==> src/rtl/rf_arb_pkg.sv <==
// ---------------------------------------------------------------------------
// rf_arb_pkg
// Purpose : Shared definitions for the register-file port arbiter.
//           - Requester IDs (bit positions in req/gnt).
//           - FSM state encoding.
//           - Priority pick function.
// Ports   : none (package)
// Config  : ARB_AGING_EN (used by rf_port_arbiter) lets a starving display
//           requester jump to the top of the priority order.
// ---------------------------------------------------------------------------
package rf_arb_pkg;

   localparam int unsigned NUM_REQ  = 3;
   localparam int unsigned REQ_RD   = 0;  // core RF read
   localparam int unsigned REQ_WB   = 1;  // core writeback
   localparam int unsigned REQ_DISP = 2;  // display scan

   typedef enum logic {
      StIdle  = 1'b0,
      StOwned = 1'b1
   } arb_state_e;

   // Fixed order WB > RD > DISP; an aged display request overrides it.
   function automatic logic [NUM_REQ-1:0] arb_pick(input logic [NUM_REQ-1:0] req,
                                                   input logic               age_hit);
      logic [NUM_REQ-1:0] gnt;
      gnt = '0;
      if (age_hit && req[REQ_DISP]) begin
         gnt[REQ_DISP] = 1'b1;
      end else if (req[REQ_WB]) begin
         gnt[REQ_WB] = 1'b1;
      end else if (req[REQ_RD]) begin
         gnt[REQ_RD] = 1'b1;
      end else if (req[REQ_DISP]) begin
         gnt[REQ_DISP] = 1'b1;
      end
      return gnt;
   endfunction

endpackage

==> src/rtl/rf_arb_age_ctr.sv <==
// ---------------------------------------------------------------------------
// rf_arb_age_ctr
// Purpose : Saturating wait counter for the display requester. Counts cycles
//           in which the display requests but is not granted; raises
//           o_age_hit once the count reaches AGE_LIMIT. Cleared while the
//           display holds the grant.
// Ports   : clk        - clock
//           rst_n      - asynchronous active-low reset
//           i_wait     - display requesting and not granted this cycle
//           i_gnt_disp - display currently holds the grant
//           o_age_hit  - count has reached AGE_LIMIT
// Config  : only instantiated when ARB_AGING_EN is defined.
// ---------------------------------------------------------------------------
module rf_arb_age_ctr #(
   parameter int unsigned AGE_LIMIT = 4
) (
   input  logic clk,
   input  logic rst_n,
   input  logic i_wait,
   input  logic i_gnt_disp,
   output logic o_age_hit
);

   localparam int unsigned         CNT_W = $clog2(AGE_LIMIT + 1);
   localparam logic [CNT_W-1:0]    LIMIT = CNT_W'(AGE_LIMIT);

   logic [CNT_W-1:0] r_cnt;

   always_ff @(posedge clk or negedge rst_n) begin
      if (!rst_n) begin
         r_cnt <= '0;
      end else if (i_gnt_disp) begin
         r_cnt <= '0;
      end else if (i_wait && (r_cnt != LIMIT)) begin
         r_cnt <= r_cnt + CNT_W'(1);
      end
   end

   assign o_age_hit = (r_cnt == LIMIT);

endmodule

==> src/rtl/rf_port_arbiter.sv <==
// ---------------------------------------------------------------------------
// rf_port_arbiter
// Purpose : Arbitrates one register-file port between three requesters
//           (core read, core writeback, display scan). Grants are registered,
//           locked while the owner keeps requesting, and handed over without
//           an idle cycle when the owner releases.
// Ports   : clk, rst_n          - clock, asynchronous active-low reset
//           req[2:0]            - requests (0 read, 1 writeback, 2 display)
//           addr0/addr1/addr2   - register index per requester
//           wdata1              - writeback data
//           gnt[2:0]            - registered one-hot (or zero) grant
//           rf_addr             - index of the granted requester, 0 when idle
//           rf_we               - write enable, high while writeback owns
//           rf_wdata            - wdata1 while rf_we, else 0
//           busy                - any grant active
// Config  : ARB_AGING_EN - when defined, a display request waiting AGE_LIMIT
//           cycles takes top priority at the next arbitration point.
// ---------------------------------------------------------------------------
module rf_port_arbiter
   import rf_arb_pkg::*;
#(
   parameter int unsigned DATA_W    = 8,
   parameter int unsigned ADDR_W    = 3,
   parameter int unsigned AGE_LIMIT = 4
) (
   input  logic              clk,
   input  logic              rst_n,
   input  logic [2:0]        req,
   input  logic [ADDR_W-1:0] addr0,
   input  logic [ADDR_W-1:0] addr1,
   input  logic [ADDR_W-1:0] addr2,
   input  logic [DATA_W-1:0] wdata1,
   output logic [2:0]        gnt,
   output logic [ADDR_W-1:0] rf_addr,
   output logic              rf_we,
   output logic [DATA_W-1:0] rf_wdata,
   output logic              busy
);

   if (AGE_LIMIT < 1) begin : g_bad_age_limit
      $error("AGE_LIMIT must be at least 1");
   end

   arb_state_e       r_state;
   arb_state_e       w_state_nxt;
   logic [2:0]       r_gnt;
   logic [2:0]       w_gnt_nxt;
   logic [2:0]       w_pick;
   logic             w_age_hit;

`ifdef ARB_AGING_EN
   logic w_disp_wait;
   assign w_disp_wait = req[REQ_DISP] & ~r_gnt[REQ_DISP];

   rf_arb_age_ctr #(
      .AGE_LIMIT (AGE_LIMIT)
   ) u_age_ctr (
      .clk        (clk),
      .rst_n      (rst_n),
      .i_wait     (w_disp_wait),
      .i_gnt_disp (r_gnt[REQ_DISP]),
      .o_age_hit  (w_age_hit)
   );
`else
   assign w_age_hit = 1'b0;
`endif

   assign w_pick = arb_pick(req, w_age_hit);

   // State register
   always_ff @(posedge clk or negedge rst_n) begin
      if (!rst_n) begin
         r_state <= StIdle;
         r_gnt   <= '0;
      end else begin
         r_state <= w_state_nxt;
         r_gnt   <= w_gnt_nxt;
      end
   end

   // Next-state logic
   always_comb begin
      w_state_nxt = r_state;
      w_gnt_nxt   = r_gnt;
      case (r_state)
         StIdle: begin
            if (|req) begin
               w_state_nxt = StOwned;
               w_gnt_nxt   = w_pick;
            end
         end
         StOwned: begin
            // Owner's req low: hand over directly (owner bit is already 0 in req).
            if (!(|(req & r_gnt))) begin
               w_gnt_nxt   = w_pick;
               w_state_nxt = (|req) ? StOwned : StIdle;
            end
         end
         default: begin
            w_state_nxt = StIdle;
            w_gnt_nxt   = '0;
         end
      endcase
   end

   // Output logic: port mux follows the registered grant
   always_comb begin
      rf_addr = '0;
      unique case (r_gnt)
         3'b001:  rf_addr = addr0;
         3'b010:  rf_addr = addr1;
         3'b100:  rf_addr = addr2;
         default: rf_addr = '0;
      endcase
      gnt      = r_gnt;
      rf_we    = r_gnt[REQ_WB];
      rf_wdata = rf_we ? wdata1 : '0;
      busy     = |r_gnt;
   end

endmodule
==> config.mk <==
export PLATFORM = asap7
export DESIGN_NAME = rf_port_arbiter
export DESIGN_NICKNAME = d
export VERILOG_FILES = /design/src/rtl/rf_arb_pkg.sv /design/src/rtl/rf_arb_age_ctr.sv /design/src/rtl/rf_port_arbiter.sv
export SDC_FILE = /design/constraint.sdc
export NUM_CORES = 1
export LEC_CHECK = 0
export BUFFER_PORTS_ARGS = -buffer_cell BUFx3_ASAP7_75t_R
export CAP_MARGIN = 20
export CELL_PAD_IN_SITES_DETAIL_PLACEMENT = 1
export CELL_PAD_IN_SITES_GLOBAL_PLACEMENT = 1
export CORE_MARGIN = 0.5
export CORE_UTILIZATION = 23
export CORNER = WC
export CTS_CLUSTER_DIAMETER = 5
export DETAILED_ROUTE_END_ITERATION = 16
export PLACE_DENSITY_LB_ADDON = 0.1
export SKIP_LAST_GASP = 1
export SYNTH_ARGS = -nofsm -noshare
export SYNTH_HDL_FRONTEND = slang
export SYNTH_SLANG_ARGS = --single-unit
==> constraint.sdc <==
# times in ps, capacitances in fF
create_clock -name clk -period 290 [get_ports clk]
set_input_delay 14.5 -clock clk [delete_from_list [all_inputs] [get_ports clk]]
set_output_delay 14.5 -clock clk [all_outputs]
set_load 5 [all_outputs]
==> impl_metrics.csv, run 1 <==
group,metric,value,unit
cells_and_area,drive_above_1_share,0.724,
floorplanning,ios,38,
yosys,ys_ff_latch,4,
timing,slew_viol_final,0,
cts,cts_tree,"done",
timing,hold_viol_final,0,
timing,fmax,3030,MHz
yosys,syn_area_per_cell,0.118,um2
route,routed_via_density,4.71,
placed_design,dp_hpwl,139,um
cts,root_buffer,"BUFx2",
timing,slew-limit-headroom,0.813,
setup_path,critical-path-slowest-cell,"DFFASRHQNx1",
setup_path,worst_ep_arrival_time,316,ps
route,via_count,622,
cells_and_area,final_nets,122,
setup_path,ff2ff_path_depth,5,
placed_design,place_congestion,0.529,
min_path,min_from,"req[1]",
setup_path,endpoint_kind,"output pin",
yosys,netlist_instances,46,
route,drc,0,
timing,rsz0062_at_grt,"yes",
setup_path,crit_top_cell,"AO22x1",
floorplanning,dieArea,34.2,um2
setup_path,crit_required,276,ps
flow_run,maxCapViolCount,0,
timing,whs,3.97,ps
timing,setup-violations-final,14,
setup_path,startpoint,"gnt[1]$_DFFE_PN0P_",
yosys,seq_area_frac_synth,0.280,
floorplanning,die_w,5.85,um
floorplanning,core,22.1,um2
setup_path,r2r_setup_slack,-18,ps
floorplanning,rows,17,
setup_path,worstPathMaxFanout,3,
setup_path,crit_end,"rf_addr[1]",
cts,htreeDepth,1,
route,drt.antenna.violating_nets,0,
min_path,hp-class,"input port to register",
setup_path,crit_buf_inv,1,
floorplanning,start_util,0.245,
grt,grt_pass1_wl,277,um
timing,min_period_over_period,1.14,
cts,clock_path_buffers,2,
yosys,ys.warnings.count,1,
cells_and_area,nFillCells,177,
setup_path,crit_path_max_incr_delay,103,ps
run_status,violations,"setup timing",
cts,cts_buffers,3,
run_status,status,"finished with violations",
setup_path,startpoint_type,"register",
timing,setup_ws,-40.6,ps
timing,period_needed,331,ps
grt,grt_usage,0.0638,
yosys,synth_cell_type_count,18,
cts,clk_latency,50,ps
grt,grt_pass1_vias,729,
setup_path,cp.depth,4,
route,drtIter0Drc,11,
route,firstDrtPassIters,2,
cts,cts.sink_count,4,
setup_path,cp_cell_sequence,"AND2x2, AO22x1, AO22x1, BUFx3",
power_and_ir_drop,leakagePower,144,nW
power_and_ir_drop,power_per_cell_area,7550,mW/mm2
timing,tightest_slew,59.8,ps
floorplanning,die_y,5.85,um
cells_and_area,diodes,0,
setup_path,critical_path.top_delay_family,"flip-flops",
setup_path,worstReg2RegStart,"gnt[2]$_DFFE_PN0P_",
setup_path,regToRegEndpoint,"gnt[2]$_DFFE_PN0P_",
grt,grt_max_degree,7,
cts,clk_pin_slew_worst_paths,16,ps
placed_design,port_buffers,37,
cells_and_area,areaGrowthSynthToFinish,105,%
setup_path,path_class,"register to output pin",
yosys,syn-cell-area,5.41,um2
power_and_ir_drop,worst_ir_drop_vdd,2.01,mV
cells_and_area,final_cell_mix,"29 x BUFx3, 11 x AND2x2, 11 x BUFx2, 11 x BUFx4f, 6 x AO22x1",
grt,overflow,0,
route,routedWlPerCell,1.20,um
cells_and_area,final_common_cell,"BUFx3",
power_and_ir_drop,power,0.0000836,W
timing,fin_tns_setup,-317,ps
route,routed_wl,158,um
timing,clock_skew,1.75,ps
synthesized netlist by cell type:
master       number  share of area
INVx2             1          0.011
INVx3             1          0.013
NAND2x2           1          0.027
OA211x2           1          0.022
AND2x2           11           0.18
AND3x1            4          0.065
AO221x2           1          0.030
TIEHIx1           1         0.0081
NAND2x1           2          0.032
OAI21x1           2          0.043
AO21x1            1          0.016
BUFx3             1          0.016
DFFASRHQNx1       4           0.28
AO21x2            2          0.038
OR3x1             1          0.016
AO22x1            6           0.15
INVx1             4          0.032
BUFx2             2          0.027
flip-flops by register name, summed over array words and instances (netlist names):
register,count
gnt,3
r_state,1
cells by family after synthesis:
family | synth area share
DFF | 0.280
other | 0.00809
and+or+nand+nor | 0.318
AOI/OAI and AO/OA | 0.294
buffers and inverters | 0.0997
power breakdown:
| group | switching, W | leakage (nW) | internal [W] |
|---|---|---|---|
| sequential | 0.00000149 | 9.55 | 0.0000121 |
| combinational | 0.0000276 | 132 | 0.0000288 |
| clock | 0.00000533 | 2.83 | 0.00000810 |
what timing repair did:
action,CTS,global route
hold buffers,2,1
endpoints found under the setup margin,14,16
gates cloned,1,0
hold endpoints to repair,4,2
pin swaps,4,2
setup buffers,2,1
gates resized for setup,16,2
layout make-up:
type | instances | area (um2) | area share
timing repair buffer | 49 | 4.55 | 0.411
tie | 4 | 0.175 | 0.0158
sequential | 4 | 1.52 | 0.137
inverter | 6 | 0.321 | 0.0289
multi-input combinational | 32 | 3.31 | 0.299
clock buffer | 3 | 0.219 | 0.0197
tap | 34 | 0.991 | 0.0895
per-stage QoR:
step	instance area (um2)	std cells	utilization	setup slack (ps)
global placement	9.90	122	0.449	7.23
floorplan	5.54	49	-	-26.3
CTS	10.9	130	0.493	-44.1
global route	11.1	132	0.502	-54.4
detailed placement	9.90	122	0.449	4.63
finish	11.1	132	0.502	-40.6
worst min-delay path by stage:
stage | cells past startpoint | to | slack [ps]
2_1_floorplan | 0 | gnt[0]$_DFFE_PN0P_ | -14
5_1_grt | 2 | gnt[1]$_DFFE_PN0P_ | 1
6_report | 2 | gnt[1]$_DFFE_PN0P_ | 4
4_1_cts | 3 | gnt[1]$_DFFE_PN0P_ | 0.5
3_3_place_gp | 1 | gnt[1]$_DFFE_PN0P_ | 8
3_5_place_dp | 1 | gnt[1]$_DFFE_PN0P_ | 8
routing by layer:
layer / vias up / routed length (um) / GRT usage
M6: 0 / 0 / 0
M3: 47 / 77 / 0.133
M2: 300 / 52 / 0.110
M7: - / 0 / 0
M4: 20 / 19 / 0.0371
M1: 255 / - / -
M5: 0 / 9 / 0.0332
Power figures use the tool's default switching activity.
==> run 2, diff against run 1 <==
- CORE_UTILIZATION: 23 -> 27
- clock period: 290 -> 410 ps (I/O delays scaled with it)
==> run 2 against run 1 <==
Against the previous run:
- hold slack gained 2.8 ps
- register-to-register slack improved by 110 ps
- largest cell class unchanged
- largest power group unchanged
- die area shrank 12%
- critical endpoint unchanged
- via count decreased by 5.3%
- the flow now finishes without violations
- sequential power fell by 26%
==> impl_metrics.csv, run 2 (same netlist as run 1, synthesis figures left out) <==
group,metric,value,unit
power_and_ir_drop,leakagePower,123,nW
cts,htreeDepth,1,
cells_and_area,design_area,9.91,um2
grt,grt_usage,0.0682,
setup_path,endpoint_kind,"output pin",
grt,grt_pass1_wl,243,um
flow_run,maxCapViolCount,0,
cells_and_area,final_nets,113,
placed_design,place_congestion,0.482,
timing,slew-limit-headroom,0.693,
setup_path,worstPathMaxFanout,4,
cts,cts_resized,0,
setup_path,cp_cell_sequence,"INVx1, AND2x2, AO22x1, AO22x1, BUFx3",
placed_design,port_buffers,37,
route,routed_via_density,4.87,
power_and_ir_drop,worst_ir_drop_vdd,1.36,mV
cells_and_area,final_cell_count_no_fill,121,
timing,slew_viol_final,0,
cts,cts.sink_count,4,
floorplanning,ios,38,
run_status,status,"finished, final reports clean",
setup_path,worst_ep_arrival_time,336,ps
setup_path,crit_required,390,ps
floorplanning,dieArea,30.0,um2
timing,hold_viol_final,0,
route,drtIter0Drc,4,
power_and_ir_drop,power_per_cell_area,5390,mW/mm2
min_path,hp-class,"input port to asynchronous set/reset pin",
cts,root_buffer,"BUFx2",
timing,clock_skew,2.19,ps
route,firstDrtPassIters,2,
route,via_count,589,
route,routedWlPerCell,1.22,um
cells_and_area,final_common_cell,"BUFx3",
setup_path,critical_path.top_delay_family,"flip-flops",
placed_design,placed_area,9.55,um2
placed_design,dpl_worst_slack,95.6,ps
timing,rsz0062_at_grt,"no",
cells_and_area,drive_above_1_share,0.685,
timing,fmax,2810,MHz
cts,clock_path_buffers,2,
setup_path,critical-path-slowest-cell,"DFFASRHQNx1",
cts,clk_pin_slew_worst_paths,15,ps
route,drt.antenna.violating_nets,0,
floorplanning,die_w,5.48,um
cts,clk_latency,50,ps
setup_path,crit_path_max_incr_delay,96,ps
timing,period_needed,356,ps
route,drc,0,
timing,setup-violations-final,0,
placed_design,dp_hpwl,134,um
cells_and_area,fin_util,0.518,
floorplanning,start_util,0.283,
setup_path,crit_buf_inv,2,
timing,tightest_slew,98.1,ps
floorplanning,core,19.1,um2
timing,min_period_over_period,0.869,
cells_and_area,diodes,0,
route,routed_wl,148,um
grt,overflow,0,
cts,cts_buffers,3,
grt,grt_pass1_vias,622,
floorplanning,die_y,5.48,um
cells_and_area,areaGrowthSynthToFinish,83.3,%
setup_path,startpoint_type,"register",
setup_path,crit_top_cell,"AO22x1",
timing,setup_ws,53.6,ps
cells_and_area,largest_reg_flops,3,
timing,fin_tns_setup,0,ps
setup_path,path_class,"register to output pin",
cts,cts_tree,"done",
grt,grt_max_degree,11,
floorplanning,rows,16,
cells_and_area,final_cell_mix,"37 x BUFx3, 11 x AND2x2, 6 x AO22x1, 6 x BUFx2",
placed_design,placed_cells,116,
## run 2: power by group
part	internal (W)	switching [W]	total (W)
sequential	0.00000857	0.00000155	0.0000101
combinational	0.0000162	0.0000176	0.0000340
clock	0.00000572	0.00000359	0.00000932
total	0.0000305	0.0000228	0.0000534
## run 2: final timing paths
path,to,slack (ps),startpoint,depth (start not counted)
setup / recovery,rf_addr[1],54,gnt[1]$_DFFE_PN0P_,5
hold / removal,gnt[2]$_DFFE_PN0P_,7,rst_n,3
setup reg to reg,gnt[2]$_DFFE_PN0P_,95,gnt[0]$_DFFE_PN0P_,4
hold reg to reg,gnt[0]$_DFFE_PN0P_,109,gnt[0]$_DFFE_PN0P_,1
max in group asynchronous,r_state$_DFF_PN0_,387,rst_n,3
min in group clk,gnt[1]$_DFFE_PN0P_,10,req[1],2
## run 2: timing repair
| item | CTS | global route |
|---|---|---|
| hold buffers | 2 | 0 |
| endpoints found under the hold margin | 4 | 0 |
| setup buffers | 0 | 0 |
## run 2: per-layer routing
layer / global-route usage / routed length, um
M2: 0.119 / 45
M3: 0.141 / 72
M4: 0.0313 / 17
M5: 0.0447 / 12
M6: 0 / 0
M7: 0 / 0
## run 2: cell type report
cell class | count | area [um2]
fillers | 174 | 9.21
repair buffers | 40 | 3.46
multi-input cells | 32 | 3.31
flip-flops and latches | 4 | 1.52
well taps | 32 | 0.933
inverters | 6 | 0.306
clock buffers | 3 | 0.219
tie cells | 4 | 0.175
## run 2: worst reg2reg max path, delay by kind of cell (launching register included)
kind / cells / stage delay [ps]
buffers and inverters: 1 / 26
flip-flops: 1 / 119
AO/OA/AOI/OAI: 3 / 162
## run 2: metrics by stage
step,hold WS [ps],power [W]
final,6.80,0.0000534
after global routing,7.32,0.0000556
after CTS,6.35,0.0000540
after detailed placement,14.3,0.0000443
after global placement,14.3,0.0000442
after floorplan,-7.75,0.0000318
==> run 3, diff against run 2 <==
- CELL_PAD_IN_SITES_DETAIL_PLACEMENT: 1 -> unset
- CELL_PAD_IN_SITES_GLOBAL_PLACEMENT: 1 -> unset
- CORE_AREA: unset -> 0.5 0.5 4.6 4.8
- CORE_MARGIN: 0.5 -> unset
- CORE_UTILIZATION: 27 -> unset
- DIE_AREA: unset -> 0 0 5.1 5.3
==> run 3 against run 2 <==
Against the previous run:
- core utilization grew 8.3 points
- largest power group unchanged
- flip-flop and latch count is the same
- combinational power is essentially flat
- wire length shrank 14%
- sequential power is essentially flat
==> impl_metrics.csv, run 3 (same netlist as run 1, synthesis figures left out) <==
group,metric,value,unit
run_status,status,"finished, final reports clean",
setup_path,worstPathMaxFanout,4,
floorplanning,dieArea,27.0,um2
min_path,hp-class,"input port to asynchronous set/reset pin",
floorplanning,die_y,5.30,um
cts,htreeDepth,1,
cells_and_area,areaGrowthSynthToFinish,82.2,%
placed_design,place_congestion,0.476,
power_and_ir_drop,combinationalPowerShare,0.639,
cts,clk_latency,49,ps
floorplanning,die_w,5.10,um
setup_path,cp_cell_sequence,"INVx1, AND2x2, AO22x1, AO22x1, BUFx3",
power_and_ir_drop,power.switching,0.0000222,W
setup_path,path_class,"register to output pin",
power_and_ir_drop,internal-power,0.0000305,W
timing,tightest_slew,94.4,ps
route,drc,0,
power_and_ir_drop,leakagePower,123,nW
cts,clk_pin_slew_worst_paths,14,ps
power_and_ir_drop,power,0.0000529,W
cells_and_area,ff_latch_area,1.52,um2
route,drtIter0Drc,1,
grt,grt_pass1_vias,578,
power_and_ir_drop,swShare,0.420,
power_and_ir_drop,p_clk_frac,0.171,
floorplanning,start_util,0.330,
setup_path,crit_path_max_incr_delay,94,ps
cells_and_area,final_common_cell,"BUFx3",
power_and_ir_drop,power_frac_seq,0.190,
route,wl_m2,35,um
timing,rsz0062_at_grt,"no",
setup_path,startpoint_type,"register",
flow_run,maxCapViolCount,0,
timing,clock_skew,1.73,ps
grt,grt_max_degree,11,
timing,slew-limit-headroom,0.705,
cells_and_area,largest_reg_flops,3,
cts,cts_resized,0,
floorplanning,ios,38,
placed_design,port_buffers,37,
power_and_ir_drop,worst_ir_drop_vdd,1.27,mV
placed_design,placed_cells,114,
route,wl_m4,17,um
timing,setup-violations-final,0,
timing,hold_viol_final,0,
cells_and_area,nFillCells,107,
cells_and_area,final_nets,113,
cts,cts_buffers,3,
timing,fin_tns_setup,0,ps
cells_and_area,diodes,0,
placed_design,placed_area,9.49,um2
route,via_count,564,
route,routed_wl,127,um
grt,grt_usage,0.0640,
cells_and_area,design_area,9.86,um2
cts,cts_tree,"done",
cells_and_area,multi_input_area,3.31,um2
cells_and_area,final_cell_mix,"37 x BUFx3, 11 x AND2x2, 6 x AO22x1, 6 x BUFx2",
timing,min_period_over_period,0.860,
setup_path,worst_ep_arrival_time,332,ps
cells_and_area,fin_util,0.601,
setup_path,crit_required,390,ps
floorplanning,rows,15,
setup_path,critical-path-slowest-cell,"DFFASRHQNx1",
floorplanning,core,16.4,um2
cells_and_area,drive_above_1_share,0.685,
route,drt.antenna.violating_nets,0,
cells_and_area,final_cell_count_no_fill,119,
grt,overflow,0,
setup_path,crit_top_cell,"AO22x1",
cts,cts.sink_count,4,
timing,slew_viol_final,0,
power_and_ir_drop,power_per_cell_area,5370,mW/mm2
cts,root_buffer,"BUFx2",
route,wl_m3,57,um
placed_design,dp_hpwl,116,um
timing,period_needed,352,ps
route,routedWlPerCell,1.07,um
setup_path,endpoint_kind,"output pin",
cts,clock_path_buffers,2,
timing,fmax,2840,MHz
route,firstDrtPassIters,3,
grt,grt_pass1_wl,212,um
route,routed_via_density,4.74,
[run 3: cell counts in the layout (fill, tap and decap cells not counted)]
Identical to the previous run, type by type.
[run 3: worst paths after layout]
check                                   start            endpoint  slack (ps)  depth (start not counted)
max                        gnt[1]$_DFFE_PN0P_          rf_addr[0]          58                          5
min                                     rst_n   r_state$_DFF_PN0_           7                          3
max reg2reg                gnt[0]$_DFFE_PN0P_  gnt[2]$_DFFE_PN0P_         102                          4
min reg2reg                gnt[0]$_DFFE_PN0P_  gnt[0]$_DFFE_PN0P_         107                          1
max in group asynchronous               rst_n  gnt[0]$_DFFE_PN0P_         387                          3
min in group clk                       req[1]  gnt[1]$_DFFE_PN0P_          12                          2
[run 3: stage by stage]
stage | hold slack (ps) | worst slack, ps
floorplan | -7.75 | 90.9
global placement | 14.2 | 96.6
detailed placement | 14.1 | 98.0
CTS | 6.64 | 55.2
global route | 6.42 | 40.4
finish | 6.90 | 57.6
[run 3: layout make-up]
cell class	count	share of cell area
well taps	30	0.0888
multi-input cells	32	0.336
inverters	6	0.0311
clock buffers	3	0.0222
repair buffers	40	0.351
tie cells	4	0.0178
flip-flops and latches	4	0.154
[run 3: power by group through the flow]
stage	clock network [W]	logic, W	registers, W
2_1_floorplan	0	0.0000218	0.00000999
3_3_place_gp	0	0.0000338	0.0000102
3_5_place_dp	0	0.0000338	0.0000102
4_1_cts	0.00000915	0.0000341	0.0000101
5_1_grt	0.00000959	0.0000351	0.0000102
6_report	0.00000904	0.0000338	0.0000100
[run 3: routing by layer]
metal,track usage,vias to the layer above,part of all wire
M2,0.117,252,0.28
M5,0.0516,0,0.13
M3,0.119,48,0.45
M1,-,237,-
M4,0.0301,27,0.13
M7,0,-,0
M6,0,0,0
[run 3: what timing repair did]
action,in CTS,in global routing
hold buffers,2,0
setup buffers,0,0
hold endpoints to repair,4,0
[run 3: critical path: cells and delay by family, from the launching register on]
family          cells  cell delay (ps)
simple gates        1               40
buf+inv             2               69
flops               1               94
compound gates      2               78
